This design was run with modified .lib files in place of the original ASAP7 PDK's. Gate delays, capacitances and power were changed (see the excerpt below), so these are not the results of the original ASAP7. The PDK's .lef, .gds and wire RC files are unchanged.

<file path="src/rtl/counter_sched_pkg.sv">
// Shared types and helpers for the round-robin counter scheduler.
package counter_sched_pkg;

  typedef enum logic [1:0] {
    IDLE = 2'd0,
    RUN  = 2'd1,
    DONE = 2'd2
  } state_t;

  localparam int MAX_NREQ = 16;

  function automatic logic [MAX_NREQ-1:0] onehot(input int unsigned idx, input int unsigned nreq);
    logic [MAX_NREQ-1:0] v;
    v = '0;
    if ((idx < nreq) && (idx < MAX_NREQ)) v[idx[3:0]] = 1'b1;
    return v;
  endfunction

endpackage

</file>
<file path="src/rtl/counter_sched_rr_pick.sv">
// Combinational round-robin picker: first set req bit at or above ptr, wrapping.
module rr_pick #(
  parameter int NREQ = 4,
  parameter int PW   = 2
) (
  input  logic [NREQ-1:0] req,
  input  logic [PW-1:0]   ptr,
  output logic            valid,
  output logic [PW-1:0]   idx
);

  logic [NREQ-1:0] w_rot;
  logic [PW-1:0]   w_enc;
  logic [PW:0]     w_sum;

  // Rotating the doubled vector puts the ptr position at bit 0.
  assign w_rot = NREQ'({req, req} >> ptr);

  always_comb begin
    w_enc = '0;
    for (int i = NREQ - 1; i >= 0; i--) begin
      if (w_rot[i]) w_enc = PW'(i);
    end
  end

  assign w_sum = {1'b0, w_enc} + {1'b0, ptr};
  assign idx   = (w_sum >= (PW+1)'(NREQ)) ? PW'(w_sum - (PW+1)'(NREQ)) : w_sum[PW-1:0];
  assign valid = |req;

endmodule

</file>
<file path="src/rtl/counter_sched.sv">
// Shares one up-counter among NREQ requesters, granting round-robin and
// pulsing done for one cycle when the granted interval has elapsed.
module counter_sched
  import counter_sched_pkg::*;
#(
  parameter int WIDTH = 4,
  parameter int NREQ  = 4
) (
  input  logic                  clk,
  input  logic                  rst,
  input  logic [NREQ-1:0]       req,
  input  logic [NREQ*WIDTH-1:0] len,
  output logic [NREQ-1:0]       gnt,
  output logic [NREQ-1:0]       done,
  output logic                  busy,
  output logic [WIDTH-1:0]      count
);

  localparam int PW = (NREQ > 1) ? $clog2(NREQ) : 1;

  state_t            r_state;
  logic [PW-1:0]     r_ptr;
  logic [PW-1:0]     r_owner;
  logic [WIDTH-1:0]  r_tgt;
  logic [WIDTH-1:0]  r_count;
  logic [NREQ-1:0]   r_gnt;
  logic [NREQ-1:0]   r_done;
  logic              r_busy;

  logic              w_valid;
  logic [PW-1:0]     w_idx;
  logic [WIDTH-1:0]  w_len_sel;
  logic [PW-1:0]     w_ptr_next;
  logic              w_own_req;

  rr_pick #(.NREQ(NREQ), .PW(PW)) u_pick (
    .req   (req),
    .ptr   (r_ptr),
    .valid (w_valid),
    .idx   (w_idx)
  );

  always_comb begin
    w_len_sel = '0;
    for (int i = 0; i < NREQ; i++) begin
      if (w_idx == PW'(i)) w_len_sel = len[i*WIDTH +: WIDTH];
    end
  end

  assign w_ptr_next = (r_owner == PW'(NREQ - 1)) ? '0 : r_owner + PW'(1);
  assign w_own_req  = req[r_owner];

  // Handshake: a requester holds req high; gnt rises one edge after it is
  // seen in IDLE and stays high while count walks 0..tgt. Dropping req
  // before count reaches tgt aborts the run without a done pulse.
  always_ff @(posedge clk) begin
    if (rst) begin
      r_state <= IDLE;
      r_ptr   <= '0;
      r_owner <= '0;
      r_tgt   <= '0;
      r_count <= '0;
      r_gnt   <= '0;
      r_done  <= '0;
      r_busy  <= 1'b0;
    end else begin
      case (r_state)
        IDLE: begin
          if (w_valid) begin
            r_gnt   <= NREQ'(onehot(32'(w_idx), NREQ));
            r_owner <= w_idx;
            r_tgt   <= w_len_sel;
            r_count <= '0;
            r_busy  <= 1'b1;
            r_state <= RUN;
          end
        end
        RUN: begin
          // Completion takes priority over a simultaneous req drop.
          if (r_count == r_tgt) begin
            r_state <= DONE;
            r_gnt   <= '0;
            r_done  <= NREQ'(onehot(32'(r_owner), NREQ));
            r_ptr   <= w_ptr_next;
          end else if (!w_own_req) begin
            r_state <= IDLE;
            r_gnt   <= '0;
            r_count <= '0;
            r_busy  <= 1'b0;
            r_ptr   <= w_ptr_next;
          end else begin
            r_count <= r_count + WIDTH'(1);
          end
        end
        DONE: begin
          r_done  <= '0;
          r_count <= '0;
          r_busy  <= 1'b0;
          r_state <= IDLE;
        end
        default: begin
          r_state <= IDLE;
        end
      endcase
    end
  end

  assign gnt   = r_gnt;
  assign done  = r_done;
  assign busy  = r_busy;
  assign count = r_count;

endmodule

</file>
<file path="config.mk">
export PLATFORM = asap7
export DESIGN_NAME = counter_sched
export DESIGN_NICKNAME = d
export VERILOG_FILES = /design/src/rtl/counter_sched_pkg.sv /design/src/rtl/counter_sched_rr_pick.sv /design/src/rtl/counter_sched.sv
export SDC_FILE = /design/constraint.sdc
export NUM_CORES = 1
export LEC_CHECK = 0
export BUFFER_PORTS_ARGS = -buffer_cell BUFx3_ASAP7_75t_R
export CAP_MARGIN = 20
export CELL_PAD_IN_SITES_DETAIL_PLACEMENT = 0
export CELL_PAD_IN_SITES_GLOBAL_PLACEMENT = 1
export CORE_ASPECT_RATIO = 1.5
export CORE_UTILIZATION = 44
export CORNER = TC
export DETAILED_ROUTE_END_ITERATION = 12
export PLACE_DENSITY_LB_ADDON = 0.1
export SLEW_MARGIN = 20
export SYNTH_ARGS = -nofsm -noshare
export SYNTH_HDL_FRONTEND = slang
export SYNTH_SLANG_ARGS = --single-unit
export TC_NLDM_LIB_FILES = /design/modified/asap7sc7p5t_AO_RVT_TT_nldm_211120.lib /design/modified/asap7sc7p5t_INVBUF_RVT_TT_nldm_220122.lib /design/modified/asap7sc7p5t_OA_RVT_TT_nldm_211120.lib /design/modified/asap7sc7p5t_SIMPLE_RVT_TT_nldm_211120.lib /design/modified/asap7sc7p5t_SEQ_RVT_TT_nldm_220123.lib
</file>
<file path="constraint.sdc">
# times in ps, capacitances in fF
create_clock -name clk -period 485 [get_ports clk]
set_clock_uncertainty 10 [all_clocks]
set_input_delay 24.25 -clock clk [delete_from_list [all_inputs] [get_ports clk]]
set_output_delay 24.25 -clock clk [all_outputs]
set_load 2 [all_outputs]
</file>
<file path="asap7_excerpts/config.mk">
# Excerpt of asap7/config.mk
# A value set with ?= is a default, which the design's own settings replace.
export DONT_USE_CELLS          = *x1p*_ASAP7* *xp*_ASAP7*
export DONT_USE_CELLS          += SDF* ICG*
export PLACE_DENSITY ?= 0.60
export MIN_ROUTING_LAYER       ?= M2
export MIN_CLK_ROUTING_LAYER   ?= M4
export MAX_ROUTING_LAYER       ?= M7
</file>
<file path="asap7_excerpts/tech.lef">
# Excerpt of asap7/lef/asap7_tech_1x_201209.lef
LAYER M1
  TYPE ROUTING ;
  DIRECTION VERTICAL ;
  PITCH 0.036 ;
  WIDTH 0.018 ;
END M1
LAYER M2
  TYPE ROUTING ;
  DIRECTION HORIZONTAL ;
  WIDTH 0.018 ;
  PITCH 0.045 0.036 ;
END M2
LAYER M3
  TYPE ROUTING ;
  DIRECTION VERTICAL ;
  PITCH 0.036 ;
  WIDTH 0.018 ;
END M3
LAYER M4
  TYPE ROUTING ;
  DIRECTION HORIZONTAL ;
  PITCH 0.048 ;
  WIDTH 0.024 ;
END M4
LAYER M5
  TYPE ROUTING ;
  DIRECTION VERTICAL ;
  PITCH 0.048 ;
  WIDTH 0.024 ;
END M5
LAYER M6
  TYPE ROUTING ;
  DIRECTION HORIZONTAL ;
  PITCH 0.064 ;
  WIDTH 0.032 ;
END M6
LAYER M7
  TYPE ROUTING ;
  DIRECTION VERTICAL ;
  PITCH 0.064 ;
  WIDTH 0.032 ;
  TYPE ROUTING ;
  DIRECTION VERTICAL ;
END M7
# Excerpt of asap7/lef/asap7sc7p5t_28_R_1x_220121a.lef
SITE asap7sc7p5t
  CLASS CORE ;
  SIZE 0.054 BY 0.270 ;
END asap7sc7p5t
</file>
<file path="asap7_excerpts/setRC.tcl">
# Excerpt of asap7/setRC.tcl
# kohm/um and fF/um, for estimates until the routed wires are extracted.
set_layer_rc -layer M2 -resistance 4.62311E-02 -capacitance 1.84542E-01
set_layer_rc -layer M3 -resistance 3.63251E-02 -capacitance 1.53955E-01
set_layer_rc -layer M4 -resistance 2.03083E-02 -capacitance 1.89434E-01
set_layer_rc -layer M5 -resistance 1.93005E-02 -capacitance 1.71593E-01
set_layer_rc -layer M6 -resistance 1.18619E-02 -capacitance 1.76146E-01
set_layer_rc -layer M7 -resistance 1.25311E-02 -capacitance 1.47030E-01
set_wire_rc -signal -resistance 3.23151E-02 -capacitance 1.73323E-01
set_wire_rc -clock -resistance 5.13971E-02 -capacitance 1.44549E-01
</file>
<file path="asap7_excerpts/modified/cells.lib">
/* Modified .lib (not the original ASAP7 values) */
/* Excerpt of the modified library that the flow read. It holds, for a selection of cell families,
   the type with the most instances after synthesis of the first run. Some cells of the worst setup
   path after layout of the first run are included. Delay tables are given for some arcs of that
   path, cut to the rows and columns near its slews and loads. Where several tables fit an arc's
   edges, the slowest sets its delay; tables that set no delay on this path are left out. The other
   tables are samples, cut to their first index points. All files have the units and conditions of
   the first. Everything else is left out. */
/* /design/modified/asap7sc7p5t_AO_RVT_TT_nldm_211120.lib (modified) */
library (asap7sc7p5t_AO_RVT_TT_nldm_211120) {
  delay_model : table_lookup;
  capacitive_load_unit (1,ff);
  leakage_power_unit : "1pW";
  time_unit : "1ps";
  voltage_unit : "1V";
  nom_voltage : 0.7;
  lu_table_template (delay_template_7x7_x1) {
    variable_1 : input_net_transition;
    variable_2 : total_output_net_capacitance;
  }
  cell (AO21x1_ASAP7_75t_R) {
    area : 0.08748;
    leakage_power () {
      value : 148.026;
    }
    pin (Y) {
      direction : output;
      function : "(A1 * A2) + (B)";
      timing () {
        related_pin : "A1";
        timing_sense : positive_unate;
        timing_type : combinational;
        cell_rise (delay_template_7x7_x1) {
          index_1 ("5, 10");
          index_2 ("0.72, 1.44, 2.88");
          values ( \
            "26.0842, 31.2038, 40.5068", \
            "27.8174, 32.9346, 42.229" \
          );
        }
      }
    }
    pin (A1) {
      direction : input;
      capacitance : 0.500422;
      rise_capacitance : 0.500422;
      fall_capacitance : 0.492731;
    }
    pin (A2) {
      direction : input;
      capacitance : 0.513018;
      rise_capacitance : 0.513018;
      fall_capacitance : 0.512649;
    }
    pin (B) {
      direction : input;
      capacitance : 0.513663;
      rise_capacitance : 0.508059;
      fall_capacitance : 0.513663;
    }
  }
}
/* /design/modified/asap7sc7p5t_INVBUF_RVT_TT_nldm_220122.lib (modified) */
library (asap7sc7p5t_INVBUF_RVT_TT_nldm_211120) {
  lu_table_template (delay_template_7x7_x1) {
    variable_1 : input_net_transition;
    variable_2 : total_output_net_capacitance;
  }
  cell (BUFx6f_ASAP7_75t_R) {
    area : 0.1458;
    leakage_power () {
      value : 253.749;
    }
    pin (Y) {
      direction : output;
      function : "A";
      timing () {
        related_pin : "A";
        timing_sense : positive_unate;
        timing_type : combinational;
        cell_rise (delay_template_7x7_x1) {
          index_1 ("5, 10, 20");
          index_2 ("2.88, 5.76");
          values ( \
            "23.2085, 27.0344", \
            "25.9434, 29.7615", \
            "31.1663, 34.9689" \
          );
        }
      }
    }
    pin (A) {
      direction : input;
      capacitance : 0.805923;
      rise_capacitance : 0.805132;
      fall_capacitance : 0.805923;
    }
  }
  cell (INVx1_ASAP7_75t_R) {
    area : 0.04374;
    leakage_power () {
      value : 34.788;
    }
    pin (Y) {
      direction : output;
      function : "!A";
      timing () {
        related_pin : "A";
        timing_sense : negative_unate;
        timing_type : combinational;
        cell_rise (delay_template_7x7_x1) {
          index_1 ("5, 10");
          index_2 ("0.72, 1.44");
          values ( \
            "9.32465, 13.2857", \
            "11.7441, 15.6815" \
          );
        }
      }
    }
    pin (A) {
      direction : input;
      capacitance : 0.607529;
      rise_capacitance : 0.607529;
      fall_capacitance : 0.607254;
    }
  }
}
/* /design/modified/asap7sc7p5t_OA_RVT_TT_nldm_211120.lib (modified) */
library (asap7sc7p5t_OA_RVT_TT_nldm_211120) {
  lu_table_template (delay_template_7x7_x1) {
    variable_1 : input_net_transition;
    variable_2 : total_output_net_capacitance;
  }
  cell (OA21x2_ASAP7_75t_R) {
    area : 0.10206;
    leakage_power () {
      value : 181.378;
    }
    pin (Y) {
      direction : output;
      function : "(A1 * B) + (A2 * B)";
      timing () {
        related_pin : "B";
        timing_sense : positive_unate;
        timing_type : combinational;
        when : "(A1 * !A2)";
        cell_fall (delay_template_7x7_x1) {
          index_1 ("10, 20, 40, 80");
          index_2 ("1.44, 2.88");
          values ( \
            "33.304, 38.6171", \
            "39.7074, 45.0205", \
            "50.5422, 56.0574", \
            "65.4842, 71.4198" \
          );
        }
      }
    }
    pin (A1) {
      direction : input;
      capacitance : 0.404919;
      rise_capacitance : 0.399416;
      fall_capacitance : 0.404919;
    }
    pin (A2) {
      direction : input;
      capacitance : 0.42697;
      rise_capacitance : 0.426265;
      fall_capacitance : 0.42697;
    }
    pin (B) {
      direction : input;
      capacitance : 0.418037;
      rise_capacitance : 0.418037;
      fall_capacitance : 0.412531;
    }
  }
}
/* /design/modified/asap7sc7p5t_SIMPLE_RVT_TT_nldm_211120.lib (modified) */
library (asap7sc7p5t_SIMPLE_RVT_TT_nldm_211120) {
  lu_table_template (delay_template_7x7_x1) {
    variable_1 : input_net_transition;
    variable_2 : total_output_net_capacitance;
  }
  power_lut_template (power_template_7x7_x1) {
    variable_1 : input_transition_time;
    variable_2 : total_output_net_capacitance;
  }
  cell (AND2x2_ASAP7_75t_R) {
    area : 0.08748;
    leakage_power () {
      value : 101.854;
    }
    pin (Y) {
      direction : output;
      function : "(A * B)";
    }
    pin (A) {
      direction : input;
      capacitance : 0.425327;
      rise_capacitance : 0.425327;
      fall_capacitance : 0.413691;
    }
    pin (B) {
      direction : input;
      capacitance : 0.463163;
      rise_capacitance : 0.462902;
      fall_capacitance : 0.463163;
    }
  }
  cell (AND3x1_ASAP7_75t_R) {
    area : 0.08748;
    pin (Y) {
      direction : output;
      function : "(A * B * C)";
      timing () {
        related_pin : "C";
        timing_sense : positive_unate;
        timing_type : combinational;
        cell_fall (delay_template_7x7_x1) {
          index_1 ("40, 80, 160");
          index_2 ("2.88, 5.76, 11.52, 23.04");
          values ( \
            "49.0681, 62.8607, 90.0772, 144.275", \
            "60.2814, 74.1146, 101.42, 155.681", \
            "75.6713, 89.676, 116.945, 171.267" \
          );
        }
      }
    }
    pin (A) {
      direction : input;
      capacitance : 0.518984;
      rise_capacitance : 0.51841;
      fall_capacitance : 0.518984;
    }
    pin (B) {
      direction : input;
      capacitance : 0.486653;
      rise_capacitance : 0.486653;
      fall_capacitance : 0.476169;
    }
    pin (C) {
      direction : input;
      capacitance : 0.486015;
      rise_capacitance : 0.486015;
      fall_capacitance : 0.474564;
    }
  }
  cell (NAND2x1_ASAP7_75t_R) {
    area : 0.08748;
    leakage_power () {
      value : 105.833;
    }
    pin (Y) {
      direction : output;
      function : "(!A) + (!B)";
      timing () {
        related_pin : "A";
        timing_sense : negative_unate;
        timing_type : combinational;
        cell_rise (delay_template_7x7_x1) {
          index_1 ("5, 10");
          index_2 ("0.72, 1.44, 2.88");
          values ( \
            "14.7355, 18.9446, 27.1544", \
            "17.1713, 21.5187, 29.701" \
          );
        }
      }
      internal_power () {
        related_pin : "B";
        rise_power (power_template_7x7_x1) {
          index_1 ("5, 10, 20");
          index_2 ("0.72, 1.44, 2.88");
          values ( \
            "0.35095, 0.36491, 0.376218", \
            "0.337143, 0.348081, 0.360733", \
            "0.323485, 0.331807, 0.344414" \
          );
        }
      }
    }
    pin (A) {
      direction : input;
      capacitance : 1.02979;
      rise_capacitance : 1.02979;
      fall_capacitance : 0.99213;
    }
    pin (B) {
      direction : input;
      capacitance : 1.02994;
      rise_capacitance : 1.0284;
      fall_capacitance : 1.02994;
    }
  }
  cell (NOR2x1_ASAP7_75t_R) {
    area : 0.08748;
    leakage_power () {
      value : 95.1928;
    }
    pin (Y) {
      direction : output;
      function : "(!A * !B)";
    }
    pin (A) {
      direction : input;
      capacitance : 0.841142;
      rise_capacitance : 0.809544;
      fall_capacitance : 0.841142;
    }
    pin (B) {
      direction : input;
      capacitance : 0.854431;
      rise_capacitance : 0.854431;
      fall_capacitance : 0.852356;
    }
  }
  cell (NOR2x2_ASAP7_75t_R) {
    area : 0.1458;
    pin (Y) {
      direction : output;
      function : "(!A * !B)";
      timing () {
        related_pin : "B";
        timing_sense : negative_unate;
        timing_type : combinational;
        cell_rise (delay_template_7x7_x1) {
          index_1 ("10, 20, 40");
          index_2 ("1.44, 2.88");
          values ( \
            "19.0896, 24.8457", \
            "23.9864, 30.8993", \
            "30.5378, 39.5567" \
          );
        }
      }
    }
    pin (A) {
      direction : input;
      capacitance : 1.62186;
      rise_capacitance : 1.56462;
      fall_capacitance : 1.62186;
    }
    pin (B) {
      direction : input;
      capacitance : 1.7227;
      rise_capacitance : 1.7227;
      fall_capacitance : 1.71656;
    }
  }
  cell (OR3x1_ASAP7_75t_R) {
    area : 0.08748;
    leakage_power () {
      value : 102.738;
    }
    pin (Y) {
      direction : output;
      function : "(A) + (B) + (C)";
      timing () {
        related_pin : "C";
        timing_sense : positive_unate;
        timing_type : combinational;
        cell_fall (delay_template_7x7_x1) {
          index_1 ("20, 40, 80, 160");
          index_2 ("0.72, 1.44");
          values ( \
            "59.832, 66.7283", \
            "66.9128, 73.877", \
            "77.0515, 84.3116", \
            "92.0584, 99.8204" \
          );
        }
      }
      internal_power () {
        related_pin : "C";
        rise_power (power_template_7x7_x1) {
          index_1 ("5, 10, 20");
          index_2 ("0.72, 1.44");
          values ( \
            "0.112054, 0.116742", \
            "0.107923, 0.112524", \
            "0.103622, 0.10722" \
          );
        }
      }
    }
    pin (A) {
      direction : input;
      capacitance : 0.479122;
      rise_capacitance : 0.479122;
      fall_capacitance : 0.477424;
    }
    pin (B) {
      direction : input;
      capacitance : 0.44798;
      rise_capacitance : 0.438812;
      fall_capacitance : 0.44798;
    }
    pin (C) {
      direction : input;
      capacitance : 0.448212;
      rise_capacitance : 0.438188;
      fall_capacitance : 0.448212;
    }
  }
  cell (XOR2x2_ASAP7_75t_R) {
    area : 0.16038;
    leakage_power () {
      value : 208.187;
    }
    pin (Y) {
      direction : output;
      function : "(A * !B) + (!A * B)";
      timing () {
        related_pin : "A";
        timing_sense : positive_unate;
        timing_type : combinational;
        when : "!B";
        cell_fall (delay_template_7x7_x1) {
          index_1 ("20, 40, 80");
          index_2 ("1.44, 2.88, 5.76");
          values ( \
            "34.4544, 38.5007, 45.1214", \
            "41.7639, 45.8125, 52.4505", \
            "52.961, 57.2061, 64.0473" \
          );
        }
      }
    }
    pin (A) {
      direction : input;
      capacitance : 0.819545;
      rise_capacitance : 0.746841;
      fall_capacitance : 0.819545;
    }
    pin (B) {
      direction : input;
      capacitance : 0.865108;
      rise_capacitance : 0.865108;
      fall_capacitance : 0.85826;
    }
  }
}
/* /design/modified/asap7sc7p5t_SEQ_RVT_TT_nldm_220123.lib (modified) */
library (asap7sc7p5t_SEQ_RVT_TT_nldm_220123) {
  lu_table_template (delay_template_7x7) {
    variable_1 : input_net_transition;
    variable_2 : total_output_net_capacitance;
  }
  power_lut_template (passive_power_template_7x1) {
    variable_1 : input_transition_time;
  }
  cell (DFFHQNx1_ASAP7_75t_R) {
    area : 0.2916;
    leakage_power () {
      value : 248.116;
    }
    pin (QN) {
      direction : output;
      function : "IQN";
      timing () {
        related_pin : "CLK";
        timing_sense : non_unate;
        timing_type : rising_edge;
        cell_fall (delay_template_7x7) {
          index_1 ("40, 80, 160");
          index_2 ("1.44, 2.88, 5.76");
          values ( \
            "68.0085, 77.2361, 91.0355", \
            "76.596, 85.8288, 99.6366", \
            "88.1776, 97.4066, 111.215" \
          );
        }
      }
    }
    pin (CLK) {
      direction : input;
      capacitance : 0.32282;
      rise_capacitance : 0.322638;
      fall_capacitance : 0.32282;
      internal_power () {
        when : "(!D * !QN)";
        fall_power (passive_power_template_7x1) {
          index_1 ("5, 10");
          values ( \
            "0.56236, 0.558997" \
          );
        }
      }
    }
    pin (D) {
      direction : input;
      capacitance : 0.379999;
      rise_capacitance : 0.379999;
      fall_capacitance : 0.37788;
    }
    ff (IQN,IQNN) {
      clocked_on : "CLK";
      next_state : "!D";
    }
  }
}
</file>
# results with the modified .lib
Cells and area after synthesis of the first run, for the excerpt's cell types

Cells by type:

| cell                          | count | area (um2) |
|---|---|---|
| DFFHQNx1                      | 23    | 6.707 |
| INVx1                         | 22    | 0.962 |
| NAND2x1                       | 17    | 1.487 |
| OR3x1                         | 16    | 1.400 |
| OA21x2                        | 12    | 1.225 |
| BUFx6f                        | 9     | 1.312 |
| AO21x1                        | 9     | 0.787 |
| AND2x2                        | 6     | 0.525 |
| NOR2x1                        | 6     | 0.525 |
| XOR2x2                        | 5     | 0.802 |
| AND3x1                        | 5     | 0.437 |
| NOR2x2                        | 2     | 0.292 |
| types not in the excerpt (20) | 66    | 7.888 |
| total                         | 198   | 24.349 |

Worst setup path after layout of the first run, arc by arc

Loads are pin plus wire capacitance. Wire resistance can move a delay away from a plain table lookup.

Path type: register -> register
Clock arrival at the launching flip-flop: 72.9 ps

Arcs:

| cell     | timing arc | edges      | input wire delay (ps) | input transition (ps) | output load (fF) | arc delay (ps) | arrival at the output (ps) |
|---|---|---|---|---|---|---|---|
| DFFHQNx1 | CLK->QN    | rise->fall | 0.0                   | 54.0                  | 5.34             | 91.8           | 164.7 |
| XOR2x2   | A->Y       | fall->fall | 0.4                   | 58.3                  | 0.75             | 44.9           | 210.0 |
| OR4x1    | B->Y       | fall->fall | 0.1                   | 11.9                  | 2.98             | 89.6           | 299.8 |
| AND3x1   | C->Y       | fall->fall | 0.4                   | 58.0                  | 5.91             | 68.2           | 368.4 |
| OR3x1    | C->Y       | fall->fall | 0.7                   | 65.8                  | 0.55             | 71.8           | 440.9 |
| OA21x2   | B->Y       | fall->fall | 0.0                   | 22.2                  | 1.79             | 42.1           | 483.1 |
| NOR2x2   | B->Y       | fall->rise | 0.1                   | 23.9                  | 0.42             | 20.1           | 503.3 |

Arrival: 503.3 ps
Required time: 537.3 ps
Path slack: 34.0 ps

# results with the modified .lib
==> out/summary.txt, run 1 <==
Clk Latency, worst-skew pair: 74 ps
Initial Util: 0.456
Routed WL: 454 um
Worst setup EP type: flip-flop
vias per inst: 5.99
pwr dens: 8560 mW/mm2
switching portion of total power: 0.278
worst path arrival time: 503 ps
Via Count: 1665
Root Buffer: BUFx2
crit path kind: flip-flop to flip-flop
Yosys warning count: 1
Die W: 8.07 um
Routed WL per cell: 1.63 um
crit path launch type: flip-flop
Yosys cell types: 32
Worst Max-Slew Pin Slew: 111 ps
Flop pwr share: 0.349
register area share after synthesis: 0.275
Post-CTS Setup Bufs: 0
vias in the first global route: 1715
CTS tree: done
simple-gate share of the synthesized area: 0.250
post-synth net total: 220
max-capacitance violation count: 0
PostCTS Resize Cnt: 0
proportion of layout cells with a drive suffix above 1: 0.420
Psw: 63.7 uW
Layout Utilization: 0.502
IO buf count: 34
Largest delay share family, worst path: simple AND/OR/NAND/NOR gates
die height: 11.1 um
Compound-Gate Fraction of Synth Area: 0.261
Req. time, crit path: 537 ps
VDD IR max: 2200 uV
P_leak: 0.0213 uW
pin count of the biggest net entering global routing: 17
CP peak stage delay: 92 ps
Die ar.: 89.7 um2
Slew headroom: 0.652
CP Cell Sequence: XOR2x2 > OR4x1 > AND3x1 > OR3x1 > OA21x2 > NOR2x2
largest family of logic cells by synthesized area: compound AO/OA/AOI/OAI gates
Clock H-tree levels: 1
final-report hold violation count: 0
Critical-path top delay cell: DFFHQNx1
power share of the clock group: 0.215
fmax: 2220 MHz
Slew Viols, Final: 0
I/O pin cnt: 35
xor/xnor share of the synthesized area: 0.0329
Internal: 166 uW
# clock sinks: 23
status: finished clean
hold_buf cts: 3
area grow syn2layout: 10.1%
Worst-path clk slew: 54 ps
post-DP HPWL: 365 um
Total Nets Final: 235
CP max FO: 8
first-pass GRT wire length: 748 um
Fin Setup TNS: 0 ps
RSZ-0062 raised after global routing: no
core area: 53.4 um2
detailed-router iteration count before antenna repair: 3
grt ovf: 0
diodes inserted: 0
final instance area: 26.8 um2
# DRC: 0
Comb pwr share: 0.436
Post-DRT Antenna Nets: 0
mapped cell area: 24.3 um2
DP Area: 25.9 um2
# rows: 33
period utilization: 0.930
initial drt markers: 20
clk buf depth: 2
worst hold path class: primary input to flip-flop
CTS Buf Count: 3
Total GRT Usage: 0.0649
Syn Inst Count: 198
Synth Register Bits: 23
final number of setup-violating endpoints: 0
Final Wtd Congestion: 0.512
adder-cell share of the synthesized area: 0
Mean Syn Cell Area: 0.123 um2
crit path time final: 451 ps
worst path bufs/invs: 0
cell usage in the layout, fill, tap and decap left out, drive strengths merged, types with 5 or more instances in the layout:
cell type and instances:
AO22 6, AND2 6, BUF 41, NAND2 17
AO21 9, OA211 11, NOR2 8, OR2 6
AOI21 6, INV 24, AND3 6, DFFHQN 23
OR3 17, OA21 12, XOR2 5
state kept, by name, indices dropped and copies added (netlist names):
name     cells
r_state      2
r_tgt        4
gnt          4
count        4
r_ptr        2
busy         1
r_owner      2
done         4
logic make-up (layout without fill, tap and decap cells):
group,after synthesis,in the layout
DFF,23,23
AOI/OAI and AO/OA,55,55
and+or+nand+nor,64,64
buffers and inverters,51,65
xor gates and xnor gates,5,5
layer usage:
metal  GRT usage  share of wire  vias up  wire length (um)
M1             -              -      688                 -
M2         0.119           0.35      877               160
M3         0.151           0.54       69               244
M4        0.0110          0.035       31                16
M5        0.0321          0.070        0                32
M6             0              0        0                 0
M7             0              0        -                 0
layout make-up:
class | count | area (um2)
flip-flops and latches | 23 | 6.71
repair buffers | 37 | 3.19
multi-input cells | 124 | 13.2
inverters | 24 | 1.09
clock buffers | 4 | 0.656
fillers | 320 | 26.6
well taps | 66 | 1.92
stage by stage:
step | total power [uW] | hold slack [ps] | setup slack (ps) | cells
3_3_place_gp | 181 | 62.4 | 43.8 | 271
3_5_place_dp | 182 | 62.6 | 39.5 | 271
6_report | 229 | 19.3 | 34.0 | 278
5_1_grt | 237 | 17.0 | 23.6 | 278
4_1_cts | 230 | 18.5 | 33.8 | 278
2_1_floorplan | 189 | 39.3 | 46.6 | 198
cells in the mapped netlist:
| master | count | area (um2) |
|---|---|---|
| AND2x2 | 6 | 0.525 |
| AND3x1 | 5 | 0.437 |
| AND3x2 | 1 | 0.102 |
| AND4x1 | 2 | 0.204 |
| AO21x1 | 9 | 0.787 |
| AO221x1 | 4 | 0.583 |
| AO222x2 | 1 | 0.175 |
| AO22x1 | 6 | 0.787 |
| AO32x1 | 2 | 0.233 |
| AOI211x1 | 2 | 0.350 |
| AOI21x1 | 6 | 0.700 |
| BUFx12f | 3 | 0.787 |
| BUFx2 | 7 | 0.510 |
| BUFx3 | 8 | 0.700 |
| BUFx6f | 9 | 1.31 |
| DFFHQNx1 | 23 | 6.71 |
| INVx1 | 22 | 0.962 |
| INVx2 | 1 | 0.0583 |
| INVx3 | 1 | 0.0729 |
| NAND2x1 | 17 | 1.49 |
| NAND3x2 | 1 | 0.292 |
| NOR2x1 | 6 | 0.525 |
| NOR2x2 | 2 | 0.292 |
| OA211x2 | 11 | 1.28 |
| OA21x2 | 12 | 1.22 |
| OAI21x1 | 2 | 0.233 |
| OR2x2 | 5 | 0.437 |
| OR2x6 | 1 | 0.175 |
| OR3x1 | 16 | 1.40 |
| OR3x2 | 1 | 0.102 |
| OR4x1 | 1 | 0.102 |
| XOR2x2 | 5 | 0.802 |
worst register-to-register path, stage delays in order, from the launching register on:
cell and delay [ps]:
DFFHQNx1 92, XOR2x2 45, OR4x1 90, AND3x1 69, OR3x1 73, OA21x2 42, NOR2x2 20
final timing paths:
path / depth (start not counted) / slack (ps) / start / to
worst max-delay path: 6 / 34 / count[1] / count[0]
worst min-delay path: 4 / 19 / rst / count[3]
worst max register to register: 6 / 34 / count[1] / count[0]
worst min register to register: 2 / 83 / done[3] / done[3]
power by group through the flow:
| stage | Combinational, uW | Clock [uW] | Sequential, uW |
|---|---|---|---|
| floorplan | 112 | 0 | 76.2 |
| global placement | 99.0 | 0 | 82.4 |
| detailed placement | 99.5 | 0 | 82.9 |
| CTS | 100 | 49.8 | 80.2 |
| global route | 104 | 51.4 | 81.1 |
| finish | 100 | 49.3 | 80.1 |
Power figures use the tool's default switching activity.
==> run 2: changes to the inputs <==
Settings changed: BUFFER_PORTS_ARGS -buffer_cell BUFx3_ASAP7_75t_R to -buffer_cell BUFx2_ASAP7_75t_R.
# results with the modified .lib
==> out/summary.txt, run 2 (same netlist as run 1, synthesis figures left out) <==
Worst-path clk slew: 56 ps (+2 ps)
Clock H-tree levels: 1 (unchanged)
Clk Latency, worst-skew pair: 74 ps (about the same)
initial drt markers: 5 (-75%)
period utilization: 0.917 (-0.0128)
CTS tree: done
reg-to-reg critical path startpoint: count[1]
VDD IR max: 2170 uV (-1.2%)
clk buf depth: 2 (unchanged)
Critical-path top delay cell: DFFHQNx1
post-DP HPWL: 367 um (+0.38%)
pwr dens: 8640 mW/mm2 (+0.95%)
Root Buffer: BUFx2
Worst setup EP type: flip-flop
proportion of layout cells with a drive suffix above 1: 0.414 (-0.00553)
vias per inst: 6.03 (+0.60%)
M3 WL: 248 um (+1.6%)
# clock sinks: 23 (unchanged)
CP Cell Sequence: XOR2x2 > OR4x1 > AND3x1 > OR3x1 > OA21x2 > NOR2x2
hold path startpoint: rst
hold endpoint: done[0]
# DRC: 0 (unchanged)
commonest non-fill, non-tap cell in the layout: BUFx2
Req. time, crit path: 538 ps (about the same)
CP max FO: 8 (unchanged)
Fin Setup TNS: 0 ps (unchanged)
# rows: 33 (unchanged)
Routed WL: 453 um (-0.22%)
crit path time final: 445 ps (-6.20 ps)
worst path bufs/invs: 0 (unchanged)
Layout Utilization: 0.490 (-0.0120)
wl on M2: 161 um (+0.63%)
diodes inserted: 0 (unchanged)
Slew headroom: 0.656 (+0.00454)
crit path kind: flip-flop to flip-flop
worst path arrival time: 498 ps (-5 ps)
Initial Util: 0.456 (unchanged)
Reg2Reg Setup Slack: 40 ps (+6 ps)
Post-DRT Antenna Nets: 0 (unchanged)
WHS Path Cells: 3 (-1)
Largest delay share family, worst path: simple AND/OR/NAND/NOR gates
Slew Viols, Final: 0 (unchanged)
area grow syn2layout: 7.48%
max-capacitance violation count: 0 (unchanged)
Die ar.: 89.7 um2 (unchanged)
Worst Max-Slew Pin Slew: 110 ps (-1.45 ps)
most frequent cells in the layout: BUFx2, DFFHQNx1, INVx1
M4 wire len: 14 um (-13%)
IO buf count: 34 (unchanged)
final instance area: 26.2 um2 (-2.4%)
Final Wtd Congestion: 0.507 (-0.96%)
final number of setup-violating endpoints: 0 (unchanged)
grt ovf: 0 (unchanged)
Via Count: 1663 (-0.12%)
Total GRT Usage: 0.0645 (-0.000471)
P_leak: 0.0203 uW (-4.7%)
status: finished clean
die height: 11.1 um (unchanged)
final-report hold violation count: 0 (unchanged)
detailed-router iteration count before antenna repair: 4 (+1)
CP peak stage delay: 92 ps (about the same)
worst r2r dst: count[0]
pin count of the biggest net entering global routing: 17 (unchanged)
crit path launch type: flip-flop
RSZ-0062 raised after global routing: no
worst hold path class: primary input to flip-flop
worst reg2reg path depth: 6 (unchanged)
Total Nets Final: 233 (-0.85%)
PostCTS Resize Cnt: 0 (unchanged)
core area: 53.4 um2 (unchanged)
Die W: 8.07 um (unchanged)
first-pass GRT wire length: 741 um (-0.94%)
DP Area: 25.4 um2 (-1.9%)
Routed WL per cell: 1.64 um (+0.50%)
I/O pin cnt: 35 (unchanged)
CTS Buf Count: 3 (unchanged)
Min Hold Slack: 9.37 ps (-9.92 ps)
fmax: 2250 MHz (+1.4%)
vias in the first global route: 1716 (+0.058%)
run 2: through the flow:
stage	setup slack (ps)	instances	total power, uW
after detailed placement	45.1	271	179
final	40.2	276	226
after global placement	47.3	271	179
after global routing	21.8	276	234
after CTS	36.9	276	227
after floorplan	46.6	198	189
run 2: where the power goes:
| part | switching (uW) | leakage, uW | internal, uW | total [uW] |
|---|---|---|---|---|
| Sequential | 11.0 | 0.00555 | 69.0 | 80.0 |
| Combinational | 37.6 | 0.0142 | 59.0 | 96.5 |
| Clock | 14.7 | 0.000571 | 34.8 | 49.5 |
| Total | 63.3 | 0.0203 | 163 | 226 |
run 2: worst max-delay path by stage:
stage               startpoint        to  slack [ps]  cells after the start
floorplan             count[1]  count[2]          47                      9
global placement      count[1]  count[0]          47                      6
detailed placement    count[1]  count[0]          45                      6
CTS                   count[1]  count[0]          37                      6
global route        r_owner[0]    gnt[3]          22                      6
finish                count[1]  count[0]          40                      6
run 2: timing repair:
| item | CTS | global route |
|---|---|---|
| hold buffers | 1 | 0 |
| hold endpoints to repair | 8 | 0 |
| setup buffers | 0 | 0 |
run 2: worst min-delay path, stage by stage:
cell and delay [ps]:
BUFx2 20, BUFx2 51, AOI21x1 22
run 2: cell type report:
cell class                      count  area (um2)
Inverter                           24        1.09
Multi-Input combinational cell    124        13.2
Tap cell                           66        1.92
Clock buffer                        4       0.656
Sequential cell                    23        6.71
Timing Repair Buffer               35        2.55
Fill cell                         307        27.2
run 2: layer usage:
layer	up-vias	part of all wire	global-route usage
M6	0	0	0
M2	891	0.36	0.117
M1	684	-	-
M5	0	0.064	0.0326
M7	-	0	0
M4	28	0.031	0.0119
M3	60	0.55	0.149
